### src/rtl/subleq_prog_loader_if.sv
// Stream-in and RAM-write bus for the SUBLEQ boot loader.
// The master side is the loader: it consumes the byte stream and drives the RAM write port.
interface subleq_prog_loader_if #(
    parameter int unsigned ADDR_W = 8,
    parameter int unsigned DATA_W = 8
);
    logic              in_valid;
    logic [DATA_W-1:0] in_data;
    logic              in_ready;
    logic              ram_we;
    logic [ADDR_W-1:0] ram_adr;
    logic [DATA_W-1:0] ram_dat;

    modport master (
        input  in_valid,
        input  in_data,
        output in_ready,
        output ram_we,
        output ram_adr,
        output ram_dat
    );

    modport slave (
        output in_valid,
        output in_data,
        input  in_ready,
        input  ram_we,
        input  ram_adr,
        input  ram_dat
    );
endinterface

### src/rtl/subleq_prog_loader.sv
// Boot loader for the SUBLEQ machine: streams a length-prefixed image into RAM,
// verifies the trailing checksum and only then releases the CPU from reset.
module subleq_prog_loader #(
    parameter int unsigned ADDR_W    = 8,
    parameter int unsigned DATA_W    = 8,
    parameter int unsigned BASE_ADDR = 0,
    parameter int unsigned WR_CYCLES = 1
) (
    input  logic                 clk,
    input  logic                 res,
    input  logic                 start,
    subleq_prog_loader_if.master bus,
    output logic                 cpu_res,
    output logic                 busy,
    output logic                 done,
    output logic                 err
);
    typedef enum logic [2:0] {
        StIdle,
        StLen,
        StData,
        StWrite,
        StChk,
        StRun,
        StErr
    } state_e;

    localparam logic [ADDR_W-1:0] Base      = ADDR_W'(BASE_ADDR);
    localparam logic [1:0]        WcLast    = 2'(WR_CYCLES - 1);
    // A zero LEN byte encodes a full 2^ADDR_W-word image.
    localparam logic [ADDR_W:0]   FullCount = {1'b1, {ADDR_W{1'b0}}};

    state_e            state;
    logic [ADDR_W:0]   count;
    logic [DATA_W-1:0] sum;
    logic [1:0]        wcnt;
    logic              in_ready;
    logic              ram_we;
    logic [ADDR_W-1:0] ram_adr;
    logic [DATA_W-1:0] ram_dat;
    logic              xfer;

    assign xfer         = bus.in_valid && in_ready;
    assign bus.in_ready = in_ready;
    assign bus.ram_we   = ram_we;
    assign bus.ram_adr  = ram_adr;
    assign bus.ram_dat  = ram_dat;

    always_ff @(posedge clk) begin
        if (!res) begin
            state    <= StIdle;
            count    <= '0;
            sum      <= '0;
            wcnt     <= '0;
            in_ready <= 1'b0;
            ram_we   <= 1'b0;
            ram_adr  <= Base;
            ram_dat  <= '0;
            cpu_res  <= 1'b0;
            busy     <= 1'b0;
            done     <= 1'b0;
            err      <= 1'b0;
        end else begin
            unique case (state)
                // busy is low in all three resting states, so start is only honoured here
                StIdle, StRun, StErr: begin
                    if (start) begin
                        state    <= StLen;
                        busy     <= 1'b1;
                        err      <= 1'b0;
                        done     <= 1'b0;
                        cpu_res  <= 1'b0;
                        sum      <= '0;
                        ram_adr  <= Base;
                        in_ready <= 1'b1;
                    end
                end
                StLen: begin
                    if (xfer) begin
                        count <= (bus.in_data == '0) ? FullCount : (ADDR_W + 1)'(bus.in_data);
                        state <= StData;
                    end
                end
                StData: begin
                    if (xfer) begin
                        ram_dat  <= bus.in_data;
                        sum      <= sum + bus.in_data;
                        in_ready <= 1'b0;
                        ram_we   <= 1'b1;
                        wcnt     <= '0;
                        state    <= StWrite;
                    end
                end
                StWrite: begin
                    if (wcnt == WcLast) begin
                        ram_we   <= 1'b0;
                        ram_adr  <= ram_adr + ADDR_W'(1);
                        count    <= count - (ADDR_W + 1)'(1);
                        in_ready <= 1'b1;
                        state    <= (count == (ADDR_W + 1)'(1)) ? StChk : StData;
                    end else begin
                        wcnt <= wcnt + 2'd1;
                    end
                end
                StChk: begin
                    if (xfer) begin
                        in_ready <= 1'b0;
                        busy     <= 1'b0;
                        if (bus.in_data == sum) begin
                            state   <= StRun;
                            done    <= 1'b1;
                            cpu_res <= 1'b1;
                        end else begin
                            state <= StErr;
                            err   <= 1'b1;
                        end
                    end
                end
                default: state <= StIdle;
            endcase
        end
    end
endmodule

### src/flat_wrapper.sv
// flat-port wrapper written by rule: the top's interface ports become plain ports
module subleq_prog_loader_flat 
#(
    parameter int unsigned ADDR_W    = 8,
    parameter int unsigned DATA_W    = 8,
    parameter int unsigned BASE_ADDR = 0,
    parameter int unsigned WR_CYCLES = 1
)
  (clk, res, start, cpu_res, busy, done, err, bus_in_valid, bus_in_data, bus_in_ready, bus_ram_we, bus_ram_adr, bus_ram_dat);
  subleq_prog_loader_if #(.ADDR_W(ADDR_W), .DATA_W(DATA_W)) bus_i ();
  input  logic clk;
  input  logic res;
  input  logic start;
  output logic cpu_res;
  output logic busy;
  output logic done;
  output logic err;
  input wire logic [$bits(bus_i.in_valid)-1:0] bus_in_valid;
  input wire logic [$bits(bus_i.in_data)-1:0] bus_in_data;
  output wire logic [$bits(bus_i.in_ready)-1:0] bus_in_ready;
  output wire logic [$bits(bus_i.ram_we)-1:0] bus_ram_we;
  output wire logic [$bits(bus_i.ram_adr)-1:0] bus_ram_adr;
  output wire logic [$bits(bus_i.ram_dat)-1:0] bus_ram_dat;
  assign bus_i.in_valid = bus_in_valid;
  assign bus_i.in_data = bus_in_data;
  assign bus_in_ready = bus_i.in_ready;
  assign bus_ram_we = bus_i.ram_we;
  assign bus_ram_adr = bus_i.ram_adr;
  assign bus_ram_dat = bus_i.ram_dat;
  subleq_prog_loader #(.ADDR_W(ADDR_W), .DATA_W(DATA_W), .BASE_ADDR(BASE_ADDR), .WR_CYCLES(WR_CYCLES)) u_core (.clk(clk), .res(res), .start(start), .bus(bus_i), .cpu_res(cpu_res), .busy(busy), .done(done), .err(err));
endmodule
### config.mk
export PLATFORM = asap7
export DESIGN_NAME = subleq_prog_loader_flat
export DESIGN_NICKNAME = d
export VERILOG_FILES = /design/src/rtl/subleq_prog_loader_if.sv /design/src/rtl/subleq_prog_loader.sv /design/src/flat_wrapper.sv
export SDC_FILE = /design/constraint.sdc
export NUM_CORES = 1
export LEC_CHECK = 0
export BUFFER_PORTS_ARGS = -buffer_cell BUFx2_ASAP7_75t_R
export CAP_MARGIN = 20
export CORE_ASPECT_RATIO = 1.5
export CORE_MARGIN = 2
export CORE_UTILIZATION = 30
export CORNER = TC
export CTS_CLUSTER_DIAMETER = 15
export CTS_CLUSTER_SIZE = 12
export DETAILED_ROUTE_END_ITERATION = 8
export GPL_TIMING_DRIVEN = 0
export MAX_ROUTING_LAYER = M5
export PLACE_DENSITY = 0.48
export SYNTH_ARGS = -nofsm -noshare
export SYNTH_HDL_FRONTEND = slang
export SYNTH_SLANG_ARGS = --single-unit
### constraint.sdc
# times in ps, capacitances in fF
create_clock -name clk -period 387 [get_ports clk]
set_input_delay 38.7 -clock clk [delete_from_list [all_inputs] [get_ports clk]]
set_output_delay 38.7 -clock clk [all_outputs]
set_load 10 [all_outputs]
==> metrics, run 1 <==
status=complete, no violations; ports placed on the boundary=34; Max-cap violations=0; fill cell instance count of the final layout=647; M3 track utilization from global routing=10.4%; standby leakage power=41.3 nW; Setup Total Neg Slack=0 ps; ratio of cells with drive above 1 in the final layout=38.5%; Routed Wire Length=887 µm; CP required=435 ps; DRC violation count after routing=0; number of DRC violations after detailed-routing iteration 0=41; wire length of the first global-routing pass=1420 µm; Power per Cell Area=12,000 nW/µm²; Slew @ Worst Pin=84.1 ps; number of global-route vias before repair=2,760; clock root buffer=BUFx4_ASAP7_75t_R; last weighted congestion value of the routability-driven placer=0.580; estimated wirelength of the detail-placed design=703 µm; routed via count divided by cell count=6.06; layout-stage area growth over the synthesis result=15.6%; via count=2,835; remaining number of nets flagged by the antenna check after routing=0; post-layout instance count excluding filler cells=468; Crit Path Category=reg -> reg; Highest Clock Rate=2.70 GHz; Post-Syn Instances=327; total clock buffers created by CTS=5; Skew-Pair Late Insertion Delay=59 ps; biggest fanout along the worst timing path=10; post-synthesis area per instance=0.120 µm²; detailed-router iteration count before antenna repair=3; Post-CTS Setup Repair Bufs=0; unrepaired setup endpoints after global routing=false; area inside the core boundary=128 µm²; commonest cells after routing, fill and taps aside=DFFHQNx1_ASAP7_75t_R, INVx1_ASAP7_75t_R, BUFx2_ASAP7_75t_R; Final WS setup=17.0 ps; Finish-stage setup viols=0; Cell Area, Synth=39.4 µm²; row count=51; DR WL/cell=1.90 µm; total nets after synthesis=341; grt M4 use=1.68%; Seq cells post-synth=43; hold-critical path depth=3; M2 track demand over resource=8.66%; pin count of the biggest net entering global routing=13; share of the yosys chip area belonging to registers=31.9%; final hold viol count=0; post-placement worst setup slack=14.7 ps; Worst Setup End Kind=register; overall die height=18.0 µm; ant diodes=0; Syn. warnings=1; buffer depth of the longest clock path=2; data arrival time of the worst path=418 ps; cell count after placement=461; worst min path class=in -> reg; worst IR drop on VDD=0.00300 V; most used routing layer in global routing=M3; TritonCTS Sinks=43; clock edge transition at the registers on the reported setup and hold paths=28 ps; total of buffers placed on input and output ports=32; effective utilization at floorplan=30.8%; width of the die=13.4 µm; Worst Skew=5.14 ps; TritonCTS clock tree=built; number of cell instances on the worst register-to-register path=9; total global-route track usage=6.01%; post-synthesis cell type count=33; number of max-slew violations in the final report=0; relative slew slack=73.7%; count of hold-fix buffers inserted at cts=0; overflow left after global routing=0; final critical-path required period=370 ps; most frequent standard cell in the layout excluding fill and tap cells=DFFHQNx1_ASAP7_75t_R; Min Hold Slack=25.5 ps; post-cts sizing count=0; final critical-path share of the clock period=95.6%; die footprint=241 µm²; number of nets in the finished design=380; critical path startpoint category=register; CTS HTree Levels=2
-- through the flow --
step	util, %	area (µm²)	total power, mW
after floorplan	-	39.4	0.430
after global placement	34.9	44.7	0.469
after detailed placement	34.9	44.7	0.470
after CTS	35.6	45.5	0.550
after global routing	35.6	45.5	0.566
final	35.6	45.5	0.546
-- critical path, cell delays in order, from the launching register on --
cell and delay (ps):
DFFHQNx1_ASAP7_75t_R 55, BUFx6f_ASAP7_75t_R 26, INVx4_ASAP7_75t_R 16, FAx1_ASAP7_75t_R 34, OA211x2_ASAP7_75t_R 57, OR4x1_ASAP7_75t_R 51
OR3x1_ASAP7_75t_R 44, OR3x1_ASAP7_75t_R 40, XNOR2x1_ASAP7_75t_R 14, AND2x2_ASAP7_75t_R 21
-- cell usage after synthesis (all sizes together) --
cell    instances  share of area, %
FA              2               1.0
OA222           1              0.44
OAI22           3               1.1
DFFHQN         43                32
AND3           24               5.3
OR3            16               3.6
AND5            2               1.0
NAND3           2              0.81
MAJ             5               1.7
AO21           21               4.7
AOI21           6               1.8
BUF            15               3.4
OR4             8               2.1
OAI21           5               1.5
NOR2           11               2.4
NAND2          31               7.0
OA211          16               4.7
AND2           15               3.3
AOI211          1              0.44
AO22            3               1.0
OA21           24               6.2
XNOR2          14               5.7
AND4            3              0.78
AO32            3              0.89
INV            44               5.1
OR2             9               2.0
-- registers in the layout (all words and copies together), names as in the netlist --
register	flops
u_core.err	1
u_core.count	9
u_core.done	1
u_core.bus.ram_adr	8
u_core.bus.in_ready	1
u_core.bus.ram_dat	8
u_core.wcnt	2
u_core.bus.ram_we	1
u_core.state	3
u_core.sum	8
u_core.busy	1
-- path summary, 6_finish.rpt --
kind | from | end | slack [ps]
worst max-delay path | u_core.state[1] | u_core.bus.ram_adr[7] | 17
worst min-delay path | bus_in_data[0] | u_core.sum[0] | 25
worst max register to register | u_core.state[1] | u_core.bus.ram_adr[7] | 17
worst min register to register | u_core.done | u_core.done | 67
-- per-layer routing --
metal	part of all wire, %	wire length, µm
M3	54	479
M2	36	318
M7	0	0
M6	0	0
M5	2.9	26
M4	7.0	62
-- layout make-up --
type	count	area (µm²)	area share, %
timing repair buffer	32	2.33	5.13
tap	102	2.97	6.54
buffer	15	1.36	2.98
multi-input combinational	225	23.5	51.6
sequential	43	12.5	27.6
inverter	44	2.00	4.39
clock buffer	7	0.831	1.83
-- cells by family after synthesis --
family	Yosys count	synth area share, %
adders and majority gates	7	2.70
AOI/OAI and AO/OA	83	22.8
DFF	43	31.9
and+or+nand+nor	121	28.4
buffers and inverters	59	8.52
xor gates and xnor gates	14	5.74
-- power by group --
group | internal (mW) | total [mW] | switching [mW]
sequential | 0.165 | 0.179 | 0.0142
clock | 0.0390 | 0.0838 | 0.0447
combinational | 0.119 | 0.283 | 0.164
total | 0.323 | 0.546 | 0.223
(Power assumes the default switching activity.)
==> inputs of run 2 (changes only) <==
--- a/config.mk
+++ b/config.mk
@@ -18,3 +18,3 @@
 export MAX_ROUTING_LAYER = M5
-export PLACE_DENSITY = 0.48
+export PLACE_DENSITY_LB_ADDON = 0.25
 export SYNTH_ARGS = -nofsm -noshare
--- a/constraint.sdc
+++ b/constraint.sdc
@@ -4,2 +4,2 @@
 set_output_delay 38.7 -clock clk [all_outputs]
-set_load 10 [all_outputs]
+set_load 5 [all_outputs]
==> metrics, run 2 (synthesis results as in run 1) <==
Post-CTS Setup Repair Bufs=0 (unchanged); final critical-path share of the clock period=95.5% (about the same); effective utilization at floorplan=30.8% (unchanged); commonest cells after routing, fill and taps aside=DFFHQNx1_ASAP7_75t_R, INVx1_ASAP7_75t_R, BUFx2_ASAP7_75t_R; number of nets in the finished design=380 (unchanged); combinational share of power=50.9% (-0.9 points); sum of internal, switching and leakage power=0.518 mW (-5.2%); Reg with most FFs=u_core.count; die footprint=241 µm² (unchanged); detailed-router iteration count before antenna repair=4 (+1); status=complete, no violations; area inside the core boundary=128 µm² (unchanged); Worst Setup End Kind=register; unrepaired setup endpoints after global routing=false; M2 wire length=316 µm (-0.63%); proportion of total power due to net switching=39.7% (-1.1 points); Worst Skew=3.66 ps (-1.48 ps); fill cell instance count of the final layout=662 (+2.3%); CP required=435 ps (about the same); data arrival time of the worst path=417 ps (about the same); Worst R2R End=u_core.bus.ram_adr[7]; max FFs per register=9 (unchanged); Highest Clock Rate=2.70 GHz (about the same); CTS HTree Levels=2 (unchanged); Power per Cell Area=11,400 nW/µm² (-5.0%); final critical-path required period=370 ps (-0.202 ps); row count=51 (unchanged); total global-route track usage=5.82% (-0.19 points); standby leakage power=41.1 nW (-0.54%); highest signal layer in the routed design=M5; biggest fanout along the worst timing path=10 (unchanged); number of max-slew violations in the final report=0 (unchanged); worst IR drop on VDD=0.00297 V (-1.1%); critical path startpoint category=register; clock edge transition at the registers on the reported setup and hold paths=27 ps (about the same); Skew-Pair Late Insertion Delay=59 ps (about the same); last weighted congestion value of the routability-driven placer=0.600 (+3.5%); wire length of the first global-routing pass=1370 µm (-3.1%); Finish-stage setup viols=0 (unchanged); worst hold endpoint=u_core.bus.ram_dat[7]; final hold viol count=0 (unchanged); Min Hold Slack=22.7 ps (-2.73 ps); pin count of the biggest net entering global routing=14 (+1); ant diodes=0 (unchanged); via count=2,826 (-0.32%); ports placed on the boundary=34 (unchanged); Routed Wire Length=860 µm (-3.0%); overflow left after global routing=0 (unchanged); total of buffers placed on input and output ports=32 (unchanged); total clock buffers created by CTS=5 (unchanged); routed via count divided by cell count=6.03 (-0.53%); Crit Path Category=reg -> reg; hold-critical path depth=2 (-1); estimated wirelength of the detail-placed design=687 µm (-2.3%); startpoint of the most critical register-to-register path=u_core.state[1]; DRC violation count after routing=0 (unchanged); worst min path class=in -> reg; Clock Power Share=14.5% (-0.8 points); width of the die=13.4 µm (unchanged); DR WL/cell=1.83 µm (-3.3%); number of cell instances on the worst register-to-register path=9 (unchanged); Min-Delay Startpoint=bus_in_data[7]; number of DRC violations after detailed-routing iteration 0=34 (-17%); ratio of cells with drive above 1 in the final layout=38.7% (+0.17 points); setup slack of the worst register-to-register path=17 ps (about the same); TritonCTS clock tree=built; post-cts sizing count=0 (unchanged); relative slew slack=74.7% (+0.98 points); buffer depth of the longest clock path=2 (unchanged); Flop pwr share=34.6% (+1.8 points); overall die height=18.0 µm (unchanged); Final WS setup=17.3 ps (+0.202 ps); Max-cap violations=0 (unchanged); count of hold-fix buffers inserted at cts=0 (unchanged); remaining number of nets flagged by the antenna check after routing=0 (unchanged); Final Util=35.5% (-0.080 points); Slew @ Worst Pin=80.9 ps (-3.15 ps); most frequent standard cell in the layout excluding fill and tap cells=DFFHQNx1_ASAP7_75t_R; switching power total=0.206 mW (-7.8%); Int Power=0.312 mW (-3.4%); M3 routed WL=473 µm (-1.3%); number of global-route vias before repair=2,806 (+1.7%); Setup Total Neg Slack=0 ps (unchanged); TritonCTS Sinks=43 (unchanged); clock root buffer=BUFx4_ASAP7_75t_R; layout-stage area growth over the synthesis result=15.3%; M4 wirelength from detailed routing=39 µm (-37%); post-placement worst setup slack=16.1 ps (+1.37 ps)
==> run 2: changes by cell type in the layout (fill, tap and decap cells not counted), sizes merged <==
cell  previous run  this run
BUF             54        53
INV             44        46
==> run 2: worst max-delay path by stage <==
stage                    startpoint                     to  slack [ps]
finish              u_core.state[1]  u_core.bus.ram_adr[7]          17
CTS                 u_core.state[1]  u_core.bus.ram_adr[7]          14
global route        u_core.state[1]  u_core.bus.ram_adr[7]           2
global placement    u_core.state[1]  u_core.bus.ram_adr[7]          17
detailed placement  u_core.state[1]  u_core.bus.ram_adr[7]          16
floorplan           u_core.state[1]  u_core.bus.ram_adr[7]          37
==> run 2: stage by stage <==
stage / cells / instance area (µm²)
after floorplan: 327 / 39.4
after global placement: 461 / 44.7
after detailed placement: 461 / 44.7
after CTS: 469 / 45.4
after global routing: 469 / 45.4
final: 469 / 45.4
==> run 2: layout make-up <==
type	count	area (µm²)	area share (%)
multi-input cells	225	23.5	51.7
flip-flops and latches	43	12.5	27.6
clock inverters	2	0.146	0.321
plain buffers	15	1.36	2.99
well taps	102	2.97	6.55
clock buffers	6	0.583	1.28
repair buffers	32	2.33	5.14
inverters	44	2.00	4.40
==> run 2: power groups by stage <==
stage / Combinational (mW) / Sequential (mW) / Clock, mW
finish: 0.264 / 0.179 / 0.0752
global route: 0.278 / 0.180 / 0.0805
CTS: 0.266 / 0.179 / 0.0773
detailed placement: 0.265 / 0.185 / 0
global placement: 0.264 / 0.185 / 0
floorplan: 0.229 / 0.183 / 0
==> run 2: metal layers <==
layer  global-route usage [%]  up-vias
M7                          -        -
M6                          -        0
M1                          -     1183
M3                       10.4       89
M4                       1.18       22
M2                       8.12     1532
M5                       1.74        0
==> run 2: worst max-delay path, stage by stage, from the launching register on <==
cell	delay [ps]
DFFHQNx1_ASAP7_75t_R	56
BUFx6f_ASAP7_75t_R	26
INVx4_ASAP7_75t_R	17
FAx1_ASAP7_75t_R	32
OA211x2_ASAP7_75t_R	56
OR4x1_ASAP7_75t_R	51
OR3x1_ASAP7_75t_R	43
OR3x1_ASAP7_75t_R	40
XNOR2x1_ASAP7_75t_R	14
AND2x2_ASAP7_75t_R	21
